Note: the PDK is modified. The flow below ran on IHP SG13G2 with a modified .lib file, in which the cells' delays, pin capacitances and power were randomly rescaled. The results are therefore not those of the original IHP SG13G2. The other PDK files (.lef, .gds, wire RC) are unchanged.

`config.mk`:
```
export PLATFORM = ihp-sg13g2
export DESIGN_NAME = mpp_prog_mem_flat
export DESIGN_NICKNAME = d
export VERILOG_FILES = /design/src/rtl/mpp_prog_mem_if.sv /design/src/rtl/mpp_prog_mem.sv /design/src/flat_wrapper.sv
export SDC_FILE = /design/constraint.sdc
export NUM_CORES = 1
export LEC_CHECK = 0
export ABC_AREA = 1
export BUFFER_PORTS_ARGS = -buffer_cell sg13g2_buf_4
export CAP_MARGIN = 15
export CORE_MARGIN = 24
export CORE_UTILIZATION = 61
export DETAILED_ROUTE_END_ITERATION = 7
export GPL_ROUTABILITY_DRIVEN = 1
export GPL_TIMING_DRIVEN = 0
export LIB_FILES = /design/modified/sg13g2_stdcell_typ_1p20V_25C.lib
export PLACE_DENSITY = 0.94
export SETUP_SLACK_MARGIN = 0.1
export SLEW_MARGIN = 20
export SYNTH_ARGS = -nofsm -noshare
export SYNTH_HDL_FRONTEND = slang
export SYNTH_SLANG_ARGS = --single-unit
```
`constraint.sdc`:
```
create_clock -name clk -period 2.3 [get_ports clk]
set_input_delay 0.115 -clock clk [delete_from_list [all_inputs] [get_ports clk]]
set_output_delay 0.115 -clock clk [all_outputs]
set_load 0.01 [all_outputs]
```
`src/rtl/mpp_prog_mem_if.sv`:
```
// Fetch and load bus between the mpp core (master) and its program memory (slave).
interface mpp_prog_mem_if #(
  parameter int DATA_W = 8,
  parameter int ADDR_W = 16
);
  // Fetch: a falling edge on cs_n with addr stable requests one word; rvalid pulses
  // once with rdata. Load: a load_en cycle either writes or is answered by load_err.
  logic              cs_n;
  logic [ADDR_W-1:0] addr;
  logic [DATA_W-1:0] rdata;
  logic              rvalid;
  logic              busy;
  logic              oob_err;
  logic              load_en;
  logic [ADDR_W-1:0] load_addr;
  logic [DATA_W-1:0] load_data;
  logic              load_err;

  modport master (
    output cs_n, addr, load_en, load_addr, load_data,
    input  rdata, rvalid, busy, oob_err, load_err
  );

  modport slave (
    input  cs_n, addr, load_en, load_addr, load_data,
    output rdata, rvalid, busy, oob_err, load_err
  );
endinterface

```
`src/rtl/mpp_prog_mem.sv`:
```
// Clocked program memory for the mpp core: edge-triggered fetch with programmable
// wait states, out-of-range fill word, and a run-time load port.
module mpp_prog_mem #(
  parameter int                DATA_W      = 8,
  parameter int                ADDR_W      = 16,
  parameter int                DEPTH       = 32,
  parameter int                WAIT_STATES = 1,
  parameter logic [DATA_W-1:0] FILL_VALUE  = '0
) (
  input  logic              clk,
  input  logic              rst,
  mpp_prog_mem_if.slave     bus,
  output logic [1:0]        dbg_state
);

  localparam int IDX_W = (DEPTH > 1) ? $clog2(DEPTH) : 1;
  localparam logic [ADDR_W:0] DEPTH_L  = (ADDR_W + 1)'(DEPTH);
  localparam logic [3:0]      CNT_LAST = (WAIT_STATES > 0) ? 4'(WAIT_STATES - 1) : 4'd0;

  typedef enum logic [1:0] {
    S_IDLE = 2'd0,
    S_WAIT = 2'd1,
    S_READ = 2'd2
  } state_t;

  state_t              state;
  state_t              state_n;
  logic                cs_n_q;
  logic [3:0]          cnt;
  logic [ADDR_W-1:0]   addr_q;
  logic [DATA_W-1:0]   rdata_q;
  logic                rvalid_q;
  logic                oob_q;
  logic                load_err_q;
  logic [DATA_W-1:0]   mem [DEPTH];

  logic start;
  logic fetch_in_range;
  logic load_in_range;
  logic load_ok;
  logic load_rej;

  // Full-width compare with one extra bit so DEPTH == 2**ADDR_W is representable.
  assign fetch_in_range = {1'b0, addr_q} < DEPTH_L;
  assign load_in_range  = {1'b0, bus.load_addr} < DEPTH_L;

  assign start    = (state == S_IDLE) && !bus.cs_n && cs_n_q;
  assign load_ok  = bus.load_en && !rst && (state == S_IDLE) && !start && load_in_range;
  assign load_rej = bus.load_en && !load_ok;

  always_comb begin
    state_n = state;
    case (state)
      S_IDLE: if (start) state_n = (WAIT_STATES > 0) ? S_WAIT : S_READ;
      S_WAIT: begin
        if (bus.cs_n)            state_n = S_IDLE;
        else if (cnt == CNT_LAST) state_n = S_READ;
      end
      S_READ:  state_n = S_IDLE;
      default: state_n = S_IDLE;
    endcase
  end

  always_ff @(posedge clk) begin
    if (rst) begin
      state      <= S_IDLE;
      cs_n_q     <= 1'b1;
      cnt        <= 4'd0;
      addr_q     <= '0;
      rdata_q    <= '0;
      rvalid_q   <= 1'b0;
      oob_q      <= 1'b0;
      load_err_q <= 1'b0;
    end else begin
      state      <= state_n;
      cs_n_q     <= bus.cs_n;
      rvalid_q   <= 1'b0;
      oob_q      <= 1'b0;
      load_err_q <= load_rej;
      if (start) begin
        addr_q <= bus.addr;
        cnt    <= 4'd0;
      end else if (state == S_WAIT) begin
        cnt <= cnt + 4'd1;
      end
      if (state == S_READ) begin
        rdata_q  <= fetch_in_range ? mem[addr_q[IDX_W-1:0]] : FILL_VALUE;
        rvalid_q <= 1'b1;
        oob_q    <= !fetch_in_range;
      end
    end
  end

  // Program image survives reset; only the load port writes it.
  always_ff @(posedge clk) begin
    if (load_ok) mem[bus.load_addr[IDX_W-1:0]] <= bus.load_data;
  end

  assign bus.rdata    = rdata_q;
  assign bus.rvalid   = rvalid_q;
  assign bus.oob_err  = oob_q;
  assign bus.load_err = load_err_q;
  assign bus.busy     = (state != S_IDLE) || rvalid_q;
  assign dbg_state    = state;

endmodule

```
`src/flat_wrapper.sv`:
```
// flat-port wrapper written by rule: the top's interface ports become plain ports
module mpp_prog_mem_flat 
#(
  parameter int                DATA_W      = 8,
  parameter int                ADDR_W      = 16,
  parameter int                DEPTH       = 32,
  parameter int                WAIT_STATES = 1,
  parameter logic [DATA_W-1:0] FILL_VALUE  = '0
)
  (clk, rst, dbg_state, bus_cs_n, bus_addr, bus_load_en, bus_load_addr, bus_load_data, bus_rdata, bus_rvalid, bus_busy, bus_oob_err, bus_load_err);
  mpp_prog_mem_if #(.DATA_W(DATA_W), .ADDR_W(ADDR_W)) bus_i ();
  input  logic clk;
  input  logic rst;
  output logic [1:0] dbg_state;
  input wire logic [$bits(bus_i.cs_n)-1:0] bus_cs_n;
  input wire logic [$bits(bus_i.addr)-1:0] bus_addr;
  input wire logic [$bits(bus_i.load_en)-1:0] bus_load_en;
  input wire logic [$bits(bus_i.load_addr)-1:0] bus_load_addr;
  input wire logic [$bits(bus_i.load_data)-1:0] bus_load_data;
  output wire logic [$bits(bus_i.rdata)-1:0] bus_rdata;
  output wire logic [$bits(bus_i.rvalid)-1:0] bus_rvalid;
  output wire logic [$bits(bus_i.busy)-1:0] bus_busy;
  output wire logic [$bits(bus_i.oob_err)-1:0] bus_oob_err;
  output wire logic [$bits(bus_i.load_err)-1:0] bus_load_err;
  assign bus_i.cs_n = bus_cs_n;
  assign bus_i.addr = bus_addr;
  assign bus_i.load_en = bus_load_en;
  assign bus_i.load_addr = bus_load_addr;
  assign bus_i.load_data = bus_load_data;
  assign bus_rdata = bus_i.rdata;
  assign bus_rvalid = bus_i.rvalid;
  assign bus_busy = bus_i.busy;
  assign bus_oob_err = bus_i.oob_err;
  assign bus_load_err = bus_i.load_err;
  mpp_prog_mem #(.DATA_W(DATA_W), .ADDR_W(ADDR_W), .DEPTH(DEPTH), .WAIT_STATES(WAIT_STATES), .FILL_VALUE(FILL_VALUE)) u_core (.clk(clk), .rst(rst), .bus(bus_i), .dbg_state(dbg_state));
endmodule
```
`ihp-sg13g2_excerpts/config.mk`:
```
# Some lines of ihp-sg13g2/config.mk
# The design's config.mk overrides what is set with ?=.
export DONT_USE_CELLS += \
sg13g2_lgcp_1 \
sg13g2_sighold \
sg13g2_slgcp_1 \
sg13g2_dfrbp_2
export MIN_ROUTING_LAYER    ?= Metal2
export MAX_ROUTING_LAYER    ?= Metal5
```
`ihp-sg13g2_excerpts/tech.lef`:
```
# Some lines of ihp-sg13g2/lef/sg13g2_tech.lef
LAYER Metal2
  TYPE ROUTING ;
  DIRECTION VERTICAL ;
  PITCH 0.48 ;
  WIDTH 0.20 ;
END Metal2
LAYER Metal3
  TYPE ROUTING ;
  DIRECTION HORIZONTAL ;
  PITCH 0.42 ;
  WIDTH 0.20 ;
END Metal3
LAYER Metal4
  TYPE ROUTING ;
  DIRECTION VERTICAL ;
  PITCH 0.48 ;
  WIDTH 0.20 ;
END Metal4
LAYER Metal5
  TYPE ROUTING ;
  DIRECTION HORIZONTAL ;
  PITCH 0.42 ;
  WIDTH 0.20 ;
END Metal5
# Some lines of ihp-sg13g2/lef/sg13g2_stdcell.lef
SITE CoreSite
  CLASS CORE ;
  SIZE 0.48 BY 3.78 ;
END CoreSite
```
`ihp-sg13g2_excerpts/setRC.tcl`:
```
# Some lines of ihp-sg13g2/setRC.tcl
# Resistance in kohm and capacitance in pF, per um of wire. Final timing uses extracted values instead.
set_layer_rc -layer Metal2 -resistance 2.53519E-03 -capacitance 1.69121E-04
set_layer_rc -layer Metal3 -resistance 1.54329E-03 -capacitance 1.82832E-04
set_layer_rc -layer Metal4 -resistance 6.31424E-04 -capacitance 1.66454E-04
set_layer_rc -layer Metal5 -resistance 6.84051E-04 -capacitance 8.57431E-05
set_wire_rc -signal -resistance 2.07259E-03 -capacitance 1.73072E-04
set_wire_rc -clock -resistance 2.48603E-03 -capacitance 1.44812E-04
```
`ihp-sg13g2_excerpts/modified/cells.lib`:
```
/* modified .lib: these are not the original PDK's values */
/* An excerpt, not the whole library; the values are the modified ones that the flow read. It holds,
   for a selection of cell families, the type with the most total area after synthesis (run 1). Some
   cells of the worst setup path after layout (run 1) are included. Delay tables are given for some
   arcs of that path, cut to the rows and columns near its slews and loads. Where several tables fit
   an arc's edges, the slowest sets its delay; tables that set no delay on this path are left out.
   The other tables are samples, cut to their first index points. Other cells, attributes and tables
   are omitted. */
/* /design/modified/sg13g2_stdcell_typ_1p20V_25C.lib (modified) */
library (sg13g2_stdcell_typ_1p20V_25C) {
  delay_model : table_lookup;
  capacitive_load_unit (1,pf);
  leakage_power_unit : "1pW";
  time_unit : "1ns";
  voltage_unit : "1V";
  nom_voltage : 1.2;
  power_lut_template (POWER_7x7ds1) {
    variable_1 : input_transition_time;
    variable_2 : total_output_net_capacitance;
  }
  lu_table_template (TIMING_DELAY_7x7ds1) {
    variable_1 : input_net_transition;
    variable_2 : total_output_net_capacitance;
  }
  power_lut_template (passive_POWER_7x1ds1) {
    variable_1 : input_transition_time;
  }
  cell (sg13g2_a21oi_1) {
    area : 9.072;
    cell_leakage_power : 206.059;
    pin (Y) {
      direction : "output";
      function : "!((A1*A2)+B1)";
      timing () {
        related_pin : "A1";
        timing_sense : negative_unate;
        timing_type : combinational;
        cell_fall (TIMING_DELAY_7x7ds1) {
          index_1 ("0.0186, 0.0966, 0.174");
          index_2 ("0.001, 0.0234");
          values ( \
            "0.0465949, 0.158447", \
            "0.0809865, 0.208019", \
            "0.102502, 0.251618" \
          );
        }
      }
      internal_power () {
        related_pin : "B1";
        rise_power (POWER_7x7ds1) {
          index_1 ("0.0186, 0.0966");
          index_2 ("0.001, 0.0234");
          values ( \
            "0.00171973, 0.00206285", \
            "0.00167415, 0.00187201" \
          );
        }
      }
    }
    pin (A1) {
      direction : "input";
      capacitance : 0.00265225;
    }
    pin (A2) {
      direction : "input";
      capacitance : 0.00268355;
    }
    pin (B1) {
      direction : "input";
      capacitance : 0.0025329;
    }
  }
  cell (sg13g2_and2_1) {
    area : 9.072;
    cell_leakage_power : 315.127;
    pin (X) {
      direction : "output";
      function : "(A*B)";
      timing () {
        related_pin : "A";
        timing_sense : positive_unate;
        timing_type : combinational;
        cell_rise (TIMING_DELAY_7x7ds1) {
          index_1 ("0.0186, 0.0966, 0.174");
          index_2 ("0.001, 0.0234");
          values ( \
            "0.0934795, 0.190466", \
            "0.138867, 0.237225", \
            "0.168652, 0.268175" \
          );
        }
      }
    }
    pin (A) {
      direction : "input";
      capacitance : 0.00272054;
    }
    pin (B) {
      direction : "input";
      capacitance : 0.00271365;
    }
  }
  cell (sg13g2_buf_1) {
    area : 7.2576;
    cell_leakage_power : 189.745;
    pin (X) {
      direction : "output";
      function : "A";
      internal_power () {
        related_pin : "A";
        rise_power (POWER_7x7ds1) {
          index_1 ("0.0186, 0.0966");
          index_2 ("0.001, 0.0234, 0.039");
          values ( \
            "0.00760018, 0.00814548, 0.00813147", \
            "0.00723926, 0.00768622, 0.00778836" \
          );
        }
      }
    }
    pin (A) {
      direction : "input";
      capacitance : 0.00194652;
    }
  }
  cell (sg13g2_buf_16) {
    area : 45.36;
    pin (X) {
      direction : "output";
      function : "A";
      timing () {
        related_pin : "A";
        timing_sense : positive_unate;
        timing_type : combinational;
        cell_fall (TIMING_DELAY_7x7ds1) {
          index_1 ("0.0186, 0.0966");
          index_2 ("0.001, 0.3744, 0.624");
          values ( \
            "0.0776412, 0.159359, 0.203334", \
            "0.123193, 0.206502, 0.250369" \
          );
        }
      }
    }
    pin (A) {
      direction : "input";
      capacitance : 0.0146629;
    }
  }
  cell (sg13g2_dfrbpq_1) {
    area : 48.9888;
    cell_leakage_power : 653.46;
    pin (Q) {
      direction : "output";
      function : "IQ";
    }
    pin (CLK) {
      direction : "input";
      capacitance : 0.00243732;
      internal_power () {
        rise_power (passive_POWER_7x1ds1) {
          index_1 ("0.0186, 0.0966, 0.174");
          values ( \
            "0.0125934, 0.012153, 0.0121831" \
          );
        }
      }
    }
    pin (D) {
      direction : "input";
      capacitance : 0.00124927;
    }
    pin (RESET_B) {
      direction : "input";
      capacitance : 0.00447626;
    }
    ff (IQ,IQN) {
      clear : "RESET_B'";
      clocked_on : "CLK";
      next_state : "D";
    }
  }
  cell (sg13g2_dfrbpq_2) {
    area : 50.8032;
    pin (Q) {
      direction : "output";
      function : "IQ";
      timing () {
        related_pin : "CLK";
        timing_sense : non_unate;
        timing_type : rising_edge;
        cell_fall (TIMING_DELAY_7x7ds1) {
          index_1 ("0.0186, 0.0966");
          index_2 ("0.001, 0.0468");
          values ( \
            "0.218503, 0.300211", \
            "0.267729, 0.349343" \
          );
        }
      }
    }
    pin (CLK) {
      direction : "input";
      capacitance : 0.00244557;
    }
    pin (D) {
      direction : "input";
      capacitance : 0.00125249;
    }
    pin (RESET_B) {
      direction : "input";
      capacitance : 0.00451503;
    }
    ff (IQ,IQN) {
      clear : "RESET_B'";
      clocked_on : "CLK";
      next_state : "D";
    }
  }
  cell (sg13g2_inv_1) {
    area : 5.4432;
    cell_leakage_power : 115.926;
    pin (Y) {
      direction : "output";
      function : "!(A)";
      timing () {
        related_pin : "A";
        timing_sense : negative_unate;
        timing_type : combinational;
        cell_rise (TIMING_DELAY_7x7ds1) {
          index_1 ("0.0186, 0.0966, 0.174");
          index_2 ("0.001, 0.0234, 0.039");
          values ( \
            "0.0232381, 0.0959335, 0.144795", \
            "0.0450117, 0.143938, 0.194746", \
            "0.055889, 0.181964, 0.238698" \
          );
        }
      }
    }
    pin (A) {
      direction : "input";
      capacitance : 0.00215059;
    }
  }
  cell (sg13g2_nand2_1) {
    area : 7.2576;
    cell_leakage_power : 184.428;
    pin (Y) {
      direction : "output";
      function : "!(A*B)";
    }
    pin (A) {
      direction : "input";
      capacitance : 0.0024819;
    }
    pin (B) {
      direction : "input";
      capacitance : 0.00256118;
    }
  }
  cell (sg13g2_nand2_2) {
    area : 10.8864;
    pin (Y) {
      direction : "output";
      function : "!(A*B)";
      timing () {
        related_pin : "A";
        timing_sense : negative_unate;
        timing_type : combinational;
        cell_fall (TIMING_DELAY_7x7ds1) {
          index_1 ("0.0966, 0.174, 0.3294");
          index_2 ("0.001, 0.0468, 0.078");
          values ( \
            "0.0905154, 0.315986, 0.441175", \
            "0.112454, 0.382868, 0.515737", \
            "0.141984, 0.488096, 0.64342" \
          );
        }
      }
    }
    pin (A) {
      direction : "input";
      capacitance : 0.00480879;
    }
    pin (B) {
      direction : "input";
      capacitance : 0.00491329;
    }
  }
  cell (sg13g2_nor2_2) {
    area : 10.8864;
    pin (Y) {
      direction : "output";
      function : "!(A+B)";
      timing () {
        related_pin : "A";
        timing_sense : negative_unate;
        timing_type : combinational;
        cell_rise (TIMING_DELAY_7x7ds1) {
          index_1 ("0.0186, 0.0966, 0.174");
          index_2 ("0.001, 0.0234");
          values ( \
            "0.0571222, 0.153994", \
            "0.0909557, 0.198502", \
            "0.108156, 0.233059" \
          );
        }
      }
    }
    pin (A) {
      direction : "input";
      capacitance : 0.00568725;
    }
    pin (B) {
      direction : "input";
      capacitance : 0.00549223;
    }
  }
  cell (sg13g2_nor4_2) {
    area : 21.7728;
    cell_leakage_power : 299.303;
    pin (Y) {
      direction : "output";
      function : "!(A+B+C+D)";
    }
    pin (A) {
      direction : "input";
      capacitance : 0.0056437;
    }
    pin (B) {
      direction : "input";
      capacitance : 0.00560282;
    }
    pin (C) {
      direction : "input";
      capacitance : 0.00555862;
    }
    pin (D) {
      direction : "input";
      capacitance : 0.00542329;
    }
  }
  cell (sg13g2_o21ai_1) {
    area : 9.072;
    cell_leakage_power : 277.342;
    pin (Y) {
      direction : "output";
      function : "!((A1+A2)*B1)";
      timing () {
        related_pin : "B1";
        timing_sense : negative_unate;
        timing_type : combinational;
        when : "(!A1 * A2)";
        cell_fall (TIMING_DELAY_7x7ds1) {
          index_1 ("0.0966, 0.174, 0.3294");
          index_2 ("0.001, 0.0234");
          values ( \
            "0.0934, 0.300127", \
            "0.113489, 0.361558", \
            "0.139191, 0.456285" \
          );
        }
      }
    }
    pin (A1) {
      direction : "input";
      capacitance : 0.0034727;
    }
    pin (A2) {
      direction : "input";
      capacitance : 0.00344082;
    }
    pin (B1) {
      direction : "input";
      capacitance : 0.00330592;
    }
  }
  cell (sg13g2_or2_1) {
    area : 9.072;
    pin (X) {
      direction : "output";
      function : "(A+B)";
      timing () {
        related_pin : "B";
        timing_sense : positive_unate;
        timing_type : combinational;
        cell_fall (TIMING_DELAY_7x7ds1) {
          index_1 ("0.0186, 0.0966");
          index_2 ("0.001, 0.0234");
          values ( \
            "0.0954781, 0.167382", \
            "0.130954, 0.203819" \
          );
        }
      }
    }
    pin (A) {
      direction : "input";
      capacitance : 0.00202437;
    }
    pin (B) {
      direction : "input";
      capacitance : 0.00188364;
    }
  }
  cell (sg13g2_or3_1) {
    area : 12.7008;
    cell_leakage_power : 184.104;
    pin (X) {
      direction : "output";
      function : "(A+B+C)";
    }
    pin (A) {
      direction : "input";
      capacitance : 0.00212727;
    }
    pin (B) {
      direction : "input";
      capacitance : 0.00207266;
    }
    pin (C) {
      direction : "input";
      capacitance : 0.00197053;
    }
  }
  cell (sg13g2_tiehi) {
    area : 7.2576;
    cell_leakage_power : 131.229;
    pin (L_HI) {
      direction : "output";
      function : "1";
    }
  }
  cell (sg13g2_xor2_1) {
    area : 14.5152;
    cell_leakage_power : 312.341;
    pin (X) {
      direction : "output";
      function : "(A^B)";
      timing () {
        related_pin : "A";
        timing_sense : non_unate;
        timing_type : combinational;
        cell_rise (TIMING_DELAY_7x7ds1) {
          index_1 ("0.0186, 0.0966, 0.174");
          index_2 ("0.001, 0.0234, 0.039");
          values ( \
            "0.102771, 0.333667, 0.491808", \
            "0.152844, 0.391592, 0.550247", \
            "0.183487, 0.440353, 0.600336" \
          );
        }
      }
    }
    pin (A) {
      direction : "input";
      capacitance : 0.00568782;
    }
    pin (B) {
      direction : "input";
      capacitance : 0.00508425;
    }
  }
}
```
# results with the modified .lib
* Use of the excerpt's cells after synthesis (run 1)
** Instances and area
- dfrbpq_1 :: number 295, area 14451.7 um^2
- a21oi_1 :: number 722, area 6550.0 um^2
- buf_1 :: number 141, area 1023.3 um^2
- nand2_1 :: number 131, area 950.7 um^2
- nor4_2 :: number 40, area 870.9 um^2
- inv_1 :: number 109, area 593.3 um^2
- o21ai_1 :: number 47, area 426.4 um^2
- buf_16 :: number 3, area 136.1 um^2
- and2_1 :: number 6, area 54.4 um^2
- or3_1 :: number 4, area 50.8 um^2
- nand2_2 :: number 2, area 21.8 um^2
- nor2_2 :: number 2, area 21.8 um^2
- or2_1 :: number 2, area 18.1 um^2
- xor2_1 :: number 1, area 14.5 um^2
- tiehi :: number 1, area 7.3 um^2
- other types (13) :: number 202, area 1778.1 um^2
- total :: number 1708, area 26969.2 um^2

* Cell delays on the worst setup path of the routed design (run 1)
Extracted parasitics: loads include the wires, and delays are computed at the effective capacitance, not at the whole load.
** Launch
- Kind :: flip-flop to flip-flop
- Launch clock arrival :: 0.3972 ns
** Arcs
- dfrbpq_2 :: timing arc CLK -> Q, edge in and out rise -> fall, wire delay to the input 0.0000 ns, input slew 0.0327 ns, load 0.0116 pF, arc delay 0.2462 ns
- nor2_2 :: timing arc A -> Y, edge in and out fall -> rise, wire delay to the input 0.0005 ns, input slew 0.0410 ns, load 0.0139 pF, arc delay 0.1238 ns
- o21ai_1 :: timing arc B1 -> Y, edge in and out rise -> fall, wire delay to the input 0.0010 ns, input slew 0.1089 ns, load 0.0123 pF, arc delay 0.2034 ns
- nor2_2 :: timing arc B -> Y, edge in and out fall -> rise, wire delay to the input 0.0010 ns, input slew 0.1704 ns, load 0.0086 pF, arc delay 0.1379 ns
- nand2_2 :: timing arc A -> Y, edge in and out rise -> fall, wire delay to the input 0.0006 ns, input slew 0.1102 ns, load 0.0130 pF, arc delay 0.1549 ns
- buf_8 :: timing arc A -> X, edge in and out fall -> fall, wire delay to the input 0.0013 ns, input slew 0.1171 ns, load 0.0553 pF, arc delay 0.1513 ns
- buf_16 :: timing arc A -> X, edge in and out fall -> fall, wire delay to the input 0.0106 ns, input slew 0.0514 ns, load 0.0570 pF, arc delay 0.1074 ns
- or2_1 :: timing arc B -> X, edge in and out fall -> fall, wire delay to the input 0.0062 ns, input slew 0.0345 ns, load 0.0209 pF, arc delay 0.1653 ns
- buf_8 :: timing arc A -> X, edge in and out fall -> fall, wire delay to the input 0.0021 ns, input slew 0.0962 ns, load 0.0718 pF, arc delay 0.1495 ns
- buf_16 :: timing arc A -> X, edge in and out fall -> fall, wire delay to the input 0.0059 ns, input slew 0.0555 ns, load 0.0423 pF, arc delay 0.1072 ns
- buf_16 :: timing arc A -> X, edge in and out fall -> fall, wire delay to the input 0.0061 ns, input slew 0.0314 ns, load 0.0717 pF, arc delay 0.0962 ns
- nor4_2 :: timing arc D -> Y, edge in and out fall -> rise, wire delay to the input 0.0157 ns, input slew 0.0454 ns, load 0.0295 pF, arc delay 0.3508 ns
- buf_4 :: timing arc A -> X, edge in and out rise -> rise, wire delay to the input 0.0045 ns, input slew 0.4650 ns, load 0.0475 pF, arc delay 0.3151 ns
- a21oi_1 :: timing arc A1 -> Y, edge in and out rise -> fall, wire delay to the input 0.0060 ns, input slew 0.0959 ns, load 0.0017 pF, arc delay 0.0844 ns
** At the end point
- Data arrival time :: 2.8519 ns
- Required time :: 2.5211 ns
- Path slack :: -0.3308 ns

# results with the modified .lib
==> flow_summary.html, run 1 <==
<table>
<tr><th>Metric</th><th>Value</th></tr>
<tr><th colspan="2">Outcome</th></tr>
<tr><td>Status</td><td>finished with violations</td></tr>
<tr><td>Violated checks</td><td>design-rule violations, negative setup slack</td></tr>
<tr><th colspan="2">Yosys</th></tr>
<tr><td>Most frequent cell after synthesis</td><td>sg13g2_a21oi_1</td></tr>
<tr><td>Largest area contributor in the synthesized netlist</td><td>sg13g2_dfrbpq_1</td></tr>
<tr><td>Cell types with the highest counts after synthesis</td><td>722 x sg13g2_a21oi_1, 295 x sg13g2_dfrbpq_1, 141 x sg13g2_buf_1</td></tr>
<tr><td>Synth warnings</td><td>1</td></tr>
<tr><td>Area of the mapped netlist</td><td>between 20000 and 30000 µm²</td></tr>
<tr><td>Synth unique cells</td><td>28</td></tr>
<tr><td>Number of storage elements in the synthesis netlist</td><td>around 300</td></tr>
<tr><td>Share of the yosys chip area belonging to registers</td><td>53.6%</td></tr>
<tr><td>Basic-gate share of the synthesized area counting and, or, nand and nor cells</td><td>13.3%</td></tr>
<tr><td>Cells taking the most area after synthesis</td><td>sg13g2_dfrbpq_1 54%, sg13g2_a21oi_1 24%, sg13g2_buf_1 3.8%, sg13g2_nand2_1 3.5%, sg13g2_nor4_2 3.2%</td></tr>
<tr><td>Post-Synthesis Mean Instance Area</td><td>between 15 and 20 µm²</td></tr>
<tr><td>Complex-gate fraction of the synthesized area</td><td>roughly a quarter</td></tr>
<tr><td>Multiplexer share of the synthesized area</td><td>0%</td></tr>
<tr><td>Largest family of logic cells by synthesized area</td><td>compound AO/OA/AOI/OAI gates</td></tr>
<tr><td>Fraction of post-synthesis cell area in the top cell type by area</td><td>approximately 54%</td></tr>
<tr><td>Commonest register cell after synthesis</td><td>sg13g2_dfrbpq_1</td></tr>
<tr><td>Share of the synthesized netlist area taken by xor and xnor gates</td><td>less than 1%</td></tr>
<tr><td>Number of instances in the synthesized netlist</td><td>roughly 1700</td></tr>
<tr><th colspan="2">Clocking</th></tr>
<tr><td>Clock tree sinks</td><td>slightly below 300</td></tr>
<tr><td>Maximum root-to-sink buffer count</td><td>3</td></tr>
<tr><td>Clock tree from TritonCTS</td><td>built</td></tr>
<tr><td>Cell at the root of the clock tree</td><td>sg13g2_buf_8</td></tr>
<tr><td>H-Tree Level Count</td><td>3</td></tr>
<tr><td>Clock latency at the later pin of the worst-skew pair</td><td>~0.44 ns</td></tr>
<tr><td>Clock-pin slew of the registers on the worst-case setup and hold paths</td><td>roughly 0.04 ns</td></tr>
<tr><td>TritonCTS buffer count</td><td>46</td></tr>
<tr><th colspan="2">Timing</th></tr>
<tr><td>Ratio of final minimum period to clock period</td><td>114%</td></tr>
<tr><td>Setup TNS</td><td>-33.41 ns</td></tr>
<tr><td>Worst clock skew</td><td>~0.038 ns</td></tr>
<tr><td>Max Transition Viols Final</td><td>0</td></tr>
<tr><td>Worst slack on hold paths</td><td>~0.001 ns</td></tr>
<tr><td>Worst-Margin Slew</td><td>about 0.52 ns</td></tr>
<tr><td>Setup repair after global routing missed its margin</td><td>true</td></tr>
<tr><td>Max frequency</td><td>around 0.38 GHz</td></tr>
<tr><td>Final Hold Viols</td><td>0</td></tr>
<tr><td>Max-slew headroom at the worst pin</td><td>79.3%</td></tr>
<tr><td>Final worst setup slack</td><td>-0.331 ns</td></tr>
<tr><td>Total of endpoints with negative setup slack in the final report</td><td>~260</td></tr>
<tr><td>Final min period</td><td>2.63 ns</td></tr>
<tr><td>Max-fanout violation count</td><td>0</td></tr>
<tr><th colspan="2">GRT</th></tr>
<tr><td>Number of antenna violations at the first check in global routing</td><td>0</td></tr>
<tr><td>GRT Residual Overflow</td><td>0</td></tr>
<tr><td>First-pass GRT wire length</td><td>~140 mm</td></tr>
<tr><td>Global-route usage over all layers</td><td>between 10% and 20%</td></tr>
<tr><td>Vias in the first global route</td><td>approximately 17000</td></tr>
<tr><td>Largest net degree at the start of global routing</td><td>9</td></tr>
<tr><th colspan="2">Drt</th></tr>
<tr><td>Routed wire length per instance</td><td>53.1 µm</td></tr>
<tr><td>Vias after detailed routing</td><td>slightly above 20000</td></tr>
<tr><td>Initial DRC Count</td><td>about 4800</td></tr>
<tr><td>Number of routed nets with antenna violations</td><td>0</td></tr>
<tr><td>Length of routed wiring on Metal2</td><td>approximately 42 mm</td></tr>
<tr><td>Number of remaining DRC errors</td><td>56</td></tr>
<tr><td>Number of detailed-routing iterations run before antenna repair</td><td>8</td></tr>
<tr><td>Metal4 Routed Length</td><td>around 34 mm</td></tr>
<tr><td>Metal3 layer wire length in the routed design</td><td>roughly 43 mm</td></tr>
<tr><td>DR vias/cell</td><td>8.68</td></tr>
<tr><td>Total Wirelength</td><td>between 100 and 150 mm</td></tr>
<tr><th colspan="2">Placed design</th></tr>
<tr><td>GP Congestion</td><td>approximately 0.6</td></tr>
<tr><td>Placed cell count</td><td>roughly 2200</td></tr>
<tr><td># port buffers</td><td>55</td></tr>
<tr><td>Post-detailed-placement half-perimeter wirelength</td><td>~64 mm</td></tr>
<tr><th colspan="2">Setup path</th></tr>
<tr><td>Worst Reg2Reg Path Length in Cells</td><td>13</td></tr>
<tr><td>Buffers plus inverters on the worst setup path</td><td>6</td></tr>
<tr><td>Required arrival time at the worst endpoint</td><td>~2.5 ns</td></tr>
<tr><td>Crit Path Class</td><td>reg2reg</td></tr>
<tr><td>Number of cells on the critical path</td><td>13</td></tr>
<tr><td>Crit path capture type</td><td>register</td></tr>
<tr><td>Critical Path, Cell by Cell</td><td>nor2_2, o21ai_1, nor2_2, nand2_2, buf_8, buf_16, or2_1, buf_8, buf_16, buf_16, nor4_2, buf_4, a21oi_1</td></tr>
<tr><td>Top fanout value on the critical path</td><td>8</td></tr>
<tr><td>Cell with the biggest individual delay on the critical path</td><td>sg13g2_nor4_2</td></tr>
<tr><td>Critical path's most frequent cell</td><td>sg13g2_buf_16</td></tr>
<tr><td>Delay contributed by the slowest stage of the critical path</td><td>between 0.3 and 0.4 ns</td></tr>
<tr><td>Critical Path Source Type</td><td>register</td></tr>
<tr><td>Worst endpoint data arrival time</td><td>between 2 and 3 ns</td></tr>
<tr><td>Worst path top cell family by delay</td><td>buffers and inverters</td></tr>
<tr><td>Register-to-register path setup slack</td><td>-0.33 ns</td></tr>
<tr><th colspan="2">Worst hold path</th></tr>
<tr><td>Type of the worst min-delay path</td><td>in2reg</td></tr>
<tr><td>Number of cells on the worst hold path</td><td>3</td></tr>
<tr><th colspan="2">Floorplanning</th></tr>
<tr><td>Placement row count</td><td>54</td></tr>
<tr><td>Count of inserted tapcells</td><td>0</td></tr>
<tr><td>Die Span Y</td><td>~260 µm</td></tr>
<tr><td>Die boundary width</td><td>258 µm</td></tr>
<tr><td>CORE AREA</td><td>approximately 43000 µm²</td></tr>
<tr><td>Total die area</td><td>between 60000 and 70000 µm²</td></tr>
<tr><td>Initial core utilization</td><td>a little over three fifths</td></tr>
<tr><td>Number of primary I/O pins</td><td>58</td></tr>
<tr><th colspan="2">Power</th></tr>
<tr><td>Power per unit of standard cell area</td><td>391 nW/µm²</td></tr>
<tr><td>Largest voltage drop on the vdd net</td><td>roughly 4.9 mV</td></tr>
<tr><td>Leakage power total</td><td>between 1 and 1.5 µW</td></tr>
<tr><th colspan="2">Finish</th></tr>
<tr><td>Non-filler instance count after layout</td><td>2360</td></tr>
<tr><td>Area growth from synthesis to final layout</td><td>38.6%</td></tr>
<tr><td>Antenna cell count</td><td>0</td></tr>
<tr><td>Final net count</td><td>2402</td></tr>
<tr><td>Proportion of layout cells with a drive suffix above 1</td><td>26.5%</td></tr>
<tr><td>End-of-flow core utilization</td><td>87.1%</td></tr>
<tr><th colspan="2">Run</th></tr>
<tr><td>Number of max-capacitance violations reported</td><td>0</td></tr>
</table>
## stage by stage
step	power, µW	setup WS [ns]	instance area [µm²]
global placement	8760	-0.286	29900
finish	14600	-0.331	37400
detailed placement	8890	-0.695	31000
global route	14700	-0.261	37400
CTS	14100	0.0351	34400
floorplan	8450	0.489	29100
## report_power, final
| group | switching [µW] | internal [µW] |
|---|---|---|
| Clock | 1610 | 3730 |
| Combinational | 910 | 394 |
| Sequential | 16.3 | 7950 |
## worst min-delay path, stage by stage
cell,delay [ns]
sg13g2_buf_4,0.07
sg13g2_nor2_1,0.09
sg13g2_nor3_1,0.07
## path summary, 6_finish.rpt
kind | endpoint | startpoint
max | u_core.mem[21][0]$_DFFE_PP_ | u_core.dbg_state[1]$_SDFFE_PP0P_
min reg2reg | u_core.mem[27][3]$_DFFE_PP_ | u_core.mem[27][3]$_DFFE_PP_
max reg2reg | u_core.mem[21][0]$_DFFE_PP_ | u_core.dbg_state[1]$_SDFFE_PP0P_
min | u_core.addr_q[12]$_SDFFE_PP0P_ | bus_addr[12]
## logic make-up after synthesis
kind of cell	Yosys count
AOI/OAI and AO/OA	775
xor gates and xnor gates	1
buffers and inverters	261
DFF	295
other	1
and+or+nand+nor	375
## flip-flops by register name, indices dropped and copies added, names as in the netlist, named ones only
name,count
u_core.dbg_state,2
u_core.bus.load_err,1
u_core.cnt,4
u_core.bus.oob_err,1
u_core.mem,256
u_core.bus.rdata,8
u_core.bus.rvalid,1
u_core.cs_n_q,1
u_core.addr_q,16
## cell usage in the layout, fill, tap and decap left out, types with 7 or more instances in the layout
cell type             instances
sg13g2_a21oi_1              467
sg13g2_a21oi_2              255
sg13g2_buf_1                217
sg13g2_buf_16                50
sg13g2_buf_2                 45
sg13g2_buf_4                 94
sg13g2_buf_8                 97
sg13g2_dfrbpq_1             292
sg13g2_dlygate4sd3_1          7
sg13g2_inv_1                104
sg13g2_nand2_1              105
sg13g2_nand2_2               28
sg13g2_nand2b_1              58
sg13g2_nand3_1               14
sg13g2_nor2_1                71
sg13g2_nor2b_1               13
sg13g2_nor3_1                22
sg13g2_nor4_2                40
sg13g2_o21ai_1               47
sg13g2_tiehi                295
## routing by layer
| layer | vias to the layer above | track usage, % | part of all wire [%] |
|---|---|---|---|
| Metal1 | 7132 | - | - |
| Metal2 | 8937 | 43.2 | 33 |
| Metal3 | 3483 | 26.5 | 34 |
| Metal4 | 925 | 10.9 | 27 |
| Metal5 | - | 1.23 | 5.2 |
## timing repair
item	CTS	global route
pin swaps	62	75
hold buffers	7	0
setup buffers	57	44
setup endpoints to repair	264	281
resized for setup	173	458
endpoints found under the hold margin	7	0
## area by class of cell
type                    instances  area (µm²)
multi-input cells            1151       12100
plain buffers                 152        1680
tie cells                     295        2140
fillers                       959        5540
repair buffers                308        4300
inverters                     109         613
flip-flops and latches        295       14500
clock buffers                  50        2040
No activity file was read; power rests on OpenSTA's default activity.
==> inputs of run 2 (changes only) <==
--- a/config.mk
+++ b/config.mk
@@ -8,13 +8,15 @@
 export ABC_AREA = 1
 export BUFFER_PORTS_ARGS = -buffer_cell sg13g2_buf_4
 export CAP_MARGIN = 15
+export CELL_PAD_IN_SITES_DETAIL_PLACEMENT = 0
+export CELL_PAD_IN_SITES_GLOBAL_PLACEMENT = 1
 export CORE_MARGIN = 24
-export CORE_UTILIZATION = 61
+export CORE_UTILIZATION = 49
 export DETAILED_ROUTE_END_ITERATION = 7
 export GPL_ROUTABILITY_DRIVEN = 1
 export GPL_TIMING_DRIVEN = 0
 export LIB_FILES = /design/modified/sg13g2_stdcell_typ_1p20V_25C.lib
-export PLACE_DENSITY = 0.94
+export PLACE_DENSITY = 0.93
 export SETUP_SLACK_MARGIN = 0.1
 export SLEW_MARGIN = 20
 export SYNTH_ARGS = -nofsm -noshare
# results with the modified .lib
==> flow_summary.html, run 2 (synthesis results as in run 1) <==
<table>
<tr><th>Metric</th><th>Value</th></tr>
<tr><th colspan="2">Setup path</th></tr>
<tr><td>Crit path capture type</td><td>register</td></tr>
<tr><td>Required arrival time at the worst endpoint</td><td>2.50 ns</td></tr>
<tr><td>Critical Path Source Type</td><td>register</td></tr>
<tr><td>Top fanout value on the critical path</td><td>8</td></tr>
<tr><td>Crit Path Class</td><td>reg2reg</td></tr>
<tr><td>Worst endpoint data arrival time</td><td>between 2 and 2.5 ns</td></tr>
<tr><th colspan="2">GRT</th></tr>
<tr><td>Metal4 Use GR</td><td>3.14%</td></tr>
<tr><td>GR Metal2 Demand/Resource</td><td>30.8%</td></tr>
<tr><td>Number of antenna violations at the first check in global routing</td><td>0</td></tr>
<tr><td>First-pass GRT wire length</td><td>approximately 120 mm</td></tr>
<tr><td>Gr busiest metal</td><td>Metal2</td></tr>
<tr><td>Global-route usage over all layers</td><td>between 10% and 20%</td></tr>
<tr><td>Largest net degree at the start of global routing</td><td>9</td></tr>
<tr><td>Global-route track usage on Metal3</td><td>between 20% and 30%</td></tr>
<tr><td>Vias in the first global route</td><td>approximately 15000</td></tr>
<tr><td>GRT Residual Overflow</td><td>0</td></tr>
<tr><th colspan="2">Floorplanning</th></tr>
<tr><td>Die boundary width</td><td>~280 µm</td></tr>
<tr><td>Initial core utilization</td><td>about half</td></tr>
<tr><td>CORE AREA</td><td>approximately 54000 µm²</td></tr>
<tr><td>Count of inserted tapcells</td><td>0</td></tr>
<tr><td>Number of primary I/O pins</td><td>58</td></tr>
<tr><td>Die Span Y</td><td>around 280 µm</td></tr>
<tr><td>Total die area</td><td>roughly 80000 µm²</td></tr>
<tr><td>Placement row count</td><td>61</td></tr>
<tr><th colspan="2">Power</th></tr>
<tr><td>Largest voltage drop on the vdd net</td><td>about 26 mV</td></tr>
<tr><td>Leakage power total</td><td>between 2 and 3 µW</td></tr>
<tr><td>Comb power frac</td><td>about 8%</td></tr>
<tr><td>Power per unit of standard cell area</td><td>about 400 nW/µm²</td></tr>
<tr><td>Switching power</td><td>around 2200 µW</td></tr>
<tr><td>Cell internal power dissipation</td><td>between 10000 and 15000 µW</td></tr>
<tr><td>Clock power frac</td><td>a little over a third</td></tr>
<tr><td>Share of total power in sequential cells</td><td>between 50% and 60%</td></tr>
<tr><td>Net Sw Frac</td><td>about 15%</td></tr>
<tr><th colspan="2">Clocking</th></tr>
<tr><td>Clock tree from TritonCTS</td><td>built</td></tr>
<tr><td>Cell at the root of the clock tree</td><td>sg13g2_buf_8</td></tr>
<tr><td>Maximum root-to-sink buffer count</td><td>3</td></tr>
<tr><td>TritonCTS buffer count</td><td>46</td></tr>
<tr><td>Clock-pin slew of the registers on the worst-case setup and hold paths</td><td>0.03 ns</td></tr>
<tr><td>Clock tree sinks</td><td>about 300</td></tr>
<tr><td>Clock latency at the later pin of the worst-skew pair</td><td>0.38 ns</td></tr>
<tr><td>H-Tree Level Count</td><td>3</td></tr>
<tr><th colspan="2">Finish</th></tr>
<tr><td>Max FFs per register</td><td>~260</td></tr>
<tr><td>Leading cell type in the layout, fill and taps excluded</td><td>sg13g2_a21oi_1</td></tr>
<tr><td>Antenna cell count</td><td>0</td></tr>
<tr><td>Most frequent cells in the layout</td><td>651 x sg13g2_a21oi_1, 295 x sg13g2_tiehi, 292 x sg13g2_dfrbpq_1</td></tr>
<tr><td>Final net count</td><td>about 2400</td></tr>
<tr><td>Area occupied by multi-input gates</td><td>about 11000 µm²</td></tr>
<tr><td>Area growth from synthesis to final layout</td><td>32.1%</td></tr>
<tr><td>Fillcell total</td><td>2603</td></tr>
<tr><td>End-of-flow core utilization</td><td>between 60% and 70%</td></tr>
<tr><td>Proportion of layout cells with a drive suffix above 1</td><td>approximately 17%</td></tr>
<tr><td>Area used by sequential logic in the layout</td><td>~14000 µm²</td></tr>
<tr><th colspan="2">Timing</th></tr>
<tr><td>Worst-Margin Slew</td><td>roughly 0.45 ns</td></tr>
<tr><td>Max-fanout violation count</td><td>0</td></tr>
<tr><td>Total of endpoints with negative setup slack in the final report</td><td>0</td></tr>
<tr><td>Max Transition Viols Final</td><td>0</td></tr>
<tr><td>Setup TNS</td><td>0 ns</td></tr>
<tr><td>Max frequency</td><td>between 0.4 and 0.5 GHz</td></tr>
<tr><td>Worst clock skew</td><td>about 0.014 ns</td></tr>
<tr><td>Ratio of final minimum period to clock period</td><td>between 90% and 100%</td></tr>
<tr><td>Final min period</td><td>between 2 and 2.5 ns</td></tr>
<tr><td>Max-slew headroom at the worst pin</td><td>81.9%</td></tr>
<tr><td>Setup repair after global routing missed its margin</td><td>true</td></tr>
<tr><td>Final Hold Viols</td><td>0</td></tr>
<tr><th colspan="2">Placed design</th></tr>
<tr><td>Post-detailed-placement half-perimeter wirelength</td><td>67.0 mm</td></tr>
<tr><td>GP Congestion</td><td>roughly 0.54</td></tr>
<tr><td># port buffers</td><td>55</td></tr>
<tr><th colspan="2">Outcome</th></tr>
<tr><td>Status</td><td>completed</td></tr>
<tr><th colspan="2">Drt</th></tr>
<tr><td>Number of detailed-routing iterations run before antenna repair</td><td>6</td></tr>
<tr><td>Initial DRC Count</td><td>1691</td></tr>
<tr><td>Total Wirelength</td><td>between 80 and 90 mm</td></tr>
<tr><td>Routed wire length per instance</td><td>about 38 µm</td></tr>
<tr><td>DR vias/cell</td><td>around 6.8</td></tr>
<tr><td>Number of remaining DRC errors</td><td>0</td></tr>
<tr><td>Vias after detailed routing</td><td>about 16000</td></tr>
<tr><td>Number of routed nets with antenna violations</td><td>0</td></tr>
<tr><th colspan="2">Worst hold path</th></tr>
<tr><td>Type of the worst min-delay path</td><td>in2reg</td></tr>
<tr><th colspan="2">Run</th></tr>
<tr><td>Number of max-capacitance violations reported</td><td>0</td></tr>
</table>
[run 2: layout make-up]
| type | count | area share [%] |
|---|---|---|
| tie cells | 295 | 6.01 |
| clock buffers | 50 | 5.71 |
| multi-input cells | 1151 | 31.1 |
| inverters | 109 | 1.71 |
| flip-flops and latches | 295 | 40.6 |
| repair buffers | 285 | 10.6 |
| plain buffers | 152 | 4.32 |
[run 2: power by group through the flow]
stage | logic (µW) | clock network (µW) | registers (µW)
after CTS | 996 | 5120 | 7970
after global placement | 763 | 0 | 8050
after floorplan | 401 | 0 | 8040
final | 1130 | 5160 | 7970
after global routing | 1170 | 5310 | 7970
after detailed placement | 874 | 0 | 8050
[run 2: timing repair]
item / 4_1_cts / 5_1_grt
gates resized for setup: 165 / 196
setup endpoints to repair: 264 / 255
setup buffers: 54 / 23
hold endpoints to repair: 8 / 0
pin swaps: 58 / 50
hold buffers: 8 / 0
[run 2: metal layers]
layer	routed length, µm	vias up	share of wire (%)
Metal1	-	7101	-
Metal2	37100	7206	41
Metal3	38800	1361	43
Metal4	12500	109	14
Metal5	1090	-	1.2
[run 2: final timing paths]
path                               startpoint                           to  slack [ns]  cells past startpoint
max reg2reg  u_core.dbg_state[1]$_SDFFE_PP0P_  u_core.mem[28][7]$_DFFE_PP_        0.10                     13
min                               bus_addr[0]                     register        0.02                      3
max          u_core.dbg_state[1]$_SDFFE_PP0P_  u_core.mem[28][7]$_DFFE_PP_        0.10                     13
min reg2reg        u_core.mem[1][6]$_DFFE_PP_   u_core.mem[1][6]$_DFFE_PP_        0.36                      2
[run 2: worst max-delay path, stage by stage, from the launching register on]
cell and delay [ns]:
sg13g2_dfrbpq_2 0.25, sg13g2_nor2_2 0.10, sg13g2_o21ai_1 0.14, sg13g2_nor2_2 0.10
sg13g2_nand2_2 0.12, sg13g2_buf_8 0.14, sg13g2_buf_16 0.10, sg13g2_or2_1 0.13
sg13g2_buf_8 0.13, sg13g2_buf_16 0.10, sg13g2_buf_16 0.10, sg13g2_nor4_2 0.22
sg13g2_buf_4 0.27, sg13g2_a21oi_1 0.10
[run 2: stage by stage]
stage                     instance area, µm²  power, µW  std cells  setup WS, ns  hold WS [ns]
final                                  35600      14300       2337         0.102        0.0244
after global placement                 29900       8810       2057        -0.598         0.304
after CTS                              34300      14100       2314        0.0993      0.000146
after floorplan                        29100       8450       2002         0.489         0.284
after detailed placement               31000       8920       2202        -0.833         0.279
after global routing                   35600      14400       2337       -0.0239       0.00767
==> inputs of run 3 (changes only) <==
--- a/config.mk
+++ b/config.mk
@@ -11,12 +11,12 @@
 export CELL_PAD_IN_SITES_DETAIL_PLACEMENT = 0
 export CELL_PAD_IN_SITES_GLOBAL_PLACEMENT = 1
 export CORE_MARGIN = 24
-export CORE_UTILIZATION = 49
+export CORE_UTILIZATION = 53
 export DETAILED_ROUTE_END_ITERATION = 7
 export GPL_ROUTABILITY_DRIVEN = 1
 export GPL_TIMING_DRIVEN = 0
 export LIB_FILES = /design/modified/sg13g2_stdcell_typ_1p20V_25C.lib
-export PLACE_DENSITY = 0.93
+export PLACE_DENSITY = 0.95
 export SETUP_SLACK_MARGIN = 0.1
 export SLEW_MARGIN = 20
 export SYNTH_ARGS = -nofsm -noshare
==> constraint.sdc (replaced) <==
create_clock -name clk -period 2.75 [get_ports clk]
set_input_delay 0.1375 -clock clk [delete_from_list [all_inputs] [get_ports clk]]
set_output_delay 0.1375 -clock clk [all_outputs]
set_load 0.01 [all_outputs]
# results with the modified .lib
==> flow_summary.html, run 3 (synthesis results as in run 1) <==
<table>
<tr><th>Metric</th><th>Value</th></tr>
<tr><th colspan="2">Outcome</th></tr>
<tr><td>Status</td><td>completed</td></tr>
<tr><th colspan="2">Clocking</th></tr>
<tr><td>Clock-pin slew of the registers on the worst-case setup and hold paths</td><td>approximately 0.03 ns</td></tr>
<tr><td>Clock tree sinks</td><td>roughly 300</td></tr>
<tr><td>Clock tree from TritonCTS</td><td>built</td></tr>
<tr><td>TritonCTS buffer count</td><td>46</td></tr>
<tr><td>Maximum root-to-sink buffer count</td><td>3</td></tr>
<tr><td>Cell at the root of the clock tree</td><td>sg13g2_buf_8</td></tr>
<tr><td>Clock latency at the later pin of the worst-skew pair</td><td>0.38 ns</td></tr>
<tr><td>H-Tree Level Count</td><td>3</td></tr>
<tr><th colspan="2">Placed design</th></tr>
<tr><td># port buffers</td><td>55</td></tr>
<tr><td>Total placed instance area</td><td>31000 µm²</td></tr>
<tr><td>Post-detailed-placement half-perimeter wirelength</td><td>66.4 mm</td></tr>
<tr><td>Setup Slack @ Placement</td><td>-0.461 ns</td></tr>
<tr><td>GP Congestion</td><td>between 0.5 and 0.6</td></tr>
<tr><th colspan="2">Timing</th></tr>
<tr><td>Max Transition Viols Final</td><td>0</td></tr>
<tr><td>Ratio of final minimum period to clock period</td><td>a little over nine tenths</td></tr>
<tr><td>Final Hold Viols</td><td>0</td></tr>
<tr><td>Worst clock skew</td><td>approximately 0.012 ns</td></tr>
<tr><td>Final min period</td><td>between 2 and 3 ns</td></tr>
<tr><td>Max-slew headroom at the worst pin</td><td>roughly 70%</td></tr>
<tr><td>Max frequency</td><td>approximately 0.37 GHz</td></tr>
<tr><td>Setup TNS</td><td>0 ns</td></tr>
<tr><td>Setup repair after global routing missed its margin</td><td>true</td></tr>
<tr><td>Max-fanout violation count</td><td>0</td></tr>
<tr><td>Worst-Margin Slew</td><td>between 0.7 and 0.8 ns</td></tr>
<tr><td>Total of endpoints with negative setup slack in the final report</td><td>0</td></tr>
<tr><td>Final worst setup slack</td><td>roughly 0.080 ns</td></tr>
<tr><th colspan="2">Worst hold path</th></tr>
<tr><td>Type of the worst min-delay path</td><td>in2reg</td></tr>
<tr><td>Number of cells on the worst hold path</td><td>3</td></tr>
<tr><th colspan="2">GRT</th></tr>
<tr><td>Global-route usage over all layers</td><td>14.7%</td></tr>
<tr><td>Largest net degree at the start of global routing</td><td>9</td></tr>
<tr><td>First-pass GRT wire length</td><td>between 100 and 150 mm</td></tr>
<tr><td>GRT Residual Overflow</td><td>0</td></tr>
<tr><td>Vias in the first global route</td><td>~15000</td></tr>
<tr><td>Number of antenna violations at the first check in global routing</td><td>0</td></tr>
<tr><th colspan="2">Power</th></tr>
<tr><td>Leakage power total</td><td>around 2.5 µW</td></tr>
<tr><td>Largest voltage drop on the vdd net</td><td>~6.7 mV</td></tr>
<tr><td>Power per unit of standard cell area</td><td>between 300 and 400 nW/µm²</td></tr>
<tr><th colspan="2">Drt</th></tr>
<tr><td>Number of remaining DRC errors</td><td>0</td></tr>
<tr><td>Routed wire length per instance</td><td>approximately 37 µm</td></tr>
<tr><td>Number of routed nets with antenna violations</td><td>0</td></tr>
<tr><td>Total Wirelength</td><td>~85 mm</td></tr>
<tr><td>Vias after detailed routing</td><td>between 15000 and 20000</td></tr>
<tr><td>Initial DRC Count</td><td>roughly 1600</td></tr>
<tr><td>Number of detailed-routing iterations run before antenna repair</td><td>5</td></tr>
<tr><td>DR vias/cell</td><td>slightly below 7</td></tr>
<tr><th colspan="2">Finish</th></tr>
<tr><td>Antenna cell count</td><td>0</td></tr>
<tr><td>Proportion of layout cells with a drive suffix above 1</td><td>a little over a tenth</td></tr>
<tr><td>Final net count</td><td>2330</td></tr>
<tr><td>Most frequent cells in the layout</td><td>718 x sg13g2_a21oi_1, 295 x sg13g2_dfrbpq_1, 295 x sg13g2_tiehi</td></tr>
<tr><td>Max FFs per register</td><td>roughly 260</td></tr>
<tr><td>Leading cell type in the layout, fill and taps excluded</td><td>sg13g2_a21oi_1</td></tr>
<tr><td>Area of all placed cells without fillers</td><td>~34000 µm²</td></tr>
<tr><td>Area growth from synthesis to final layout</td><td>24.5%</td></tr>
<tr><th colspan="2">Floorplanning</th></tr>
<tr><td>Number of primary I/O pins</td><td>58</td></tr>
<tr><td>Placement row count</td><td>59</td></tr>
<tr><td>Count of inserted tapcells</td><td>0</td></tr>
<tr><td>Die Span Y</td><td>~270 µm</td></tr>
<tr><td>Die boundary width</td><td>~270 µm</td></tr>
<tr><td>CORE AREA</td><td>~50000 µm²</td></tr>
<tr><td>Total die area</td><td>74800 µm²</td></tr>
<tr><td>Initial core utilization</td><td>53.7%</td></tr>
<tr><th colspan="2">Setup path</th></tr>
<tr><td>Worst Reg2Reg Path Length in Cells</td><td>12</td></tr>
<tr><td>Critical path's most frequent cell</td><td>sg13g2_a21oi_1</td></tr>
<tr><td>Cell with the biggest individual delay on the critical path</td><td>sg13g2_buf_2</td></tr>
<tr><td>Crit Path Class</td><td>reg2reg</td></tr>
<tr><td>Critical Path Source Type</td><td>register</td></tr>
<tr><td>Worst endpoint data arrival time</td><td>~2.9 ns</td></tr>
<tr><td>Delay contributed by the slowest stage of the critical path</td><td>just under 0.3 ns</td></tr>
<tr><td>Critical Path, Cell by Cell</td><td>buf_2, buf_1, buf_4, buf_1, buf_2, a21oi_1, a21oi_1, a21oi_1, a21oi_1, nand2_2, a21oi_1, nor2b_1</td></tr>
<tr><td>Crit path capture type</td><td>register</td></tr>
<tr><td>Top fanout value on the critical path</td><td>8</td></tr>
<tr><td>Required arrival time at the worst endpoint</td><td>approximately 3.0 ns</td></tr>
<tr><th colspan="2">Run</th></tr>
<tr><td>Number of max-capacitance violations reported</td><td>0</td></tr>
</table>
## run 3: final timing paths
kind,startpoint,end,slack (ns)
hold / removal,bus_addr[10],u_core.addr_q[10]$_SDFFE_PP0P_,0.03
hold reg to reg,u_core.mem[5][2]$_DFFE_PP_,u_core.mem[5][2]$_DFFE_PP_,0.36
setup reg to reg,register,u_core.bus.rdata[6]$_SDFFE_PP0P_,0.08
setup / recovery,register,u_core.bus.rdata[6]$_SDFFE_PP0P_,0.08
## run 3: cell type report
type                    instances  area [µm²]
clock buffers                  50        2040
plain buffers                 152        1280
repair buffers                236        2360
inverters                     109         599
fillers                      2468       16600
multi-input cells            1151       10700
tie cells                     295        2140
flip-flops and latches        295       14500
## run 3: critical path, delay by kind of cell, from the launching register on
kind | cells | cell delay (ns)
compound gates | 5 | 0.86
buf+inv | 5 | 1.16
flops | 1 | 0.22
simple gates | 2 | 0.28
## run 3: timing repair
item,CTS,global route
hold endpoints to repair,1,0
setup buffers,28,7
hold buffers,1,0
pin swaps,23,14
resized for setup,37,42
cloned,0,0
endpoints found under the setup margin,200,207
## run 3: per-layer routing
layer / wire, µm / up-vias / GRT usage [%]
Metal1: - / 6986 / -
Metal2: 35700 / 7233 / 33.7
Metal3: 37100 / 1220 / 23.2
Metal4: 10400 / 114 / 2.43
Metal5: 1580 / - / 0.720
## run 3: metrics by stage
stage	hold slack [ns]	power, µW	util, %	cells
floorplan	0.306	7060	-	2002
global placement	0.328	7370	59.6	2057
detailed placement	0.318	7470	61.7	2202
CTS	0.0105	11700	66.4	2281
global route	0.00494	12000	66.9	2288
finish	0.0294	11800	66.9	2288
## run 3: report_power, final
part	internal (µW)	switching, µW
Clock	3120	1190
Combinational	237	587
Sequential	6650	8.47
Total	10000	1790
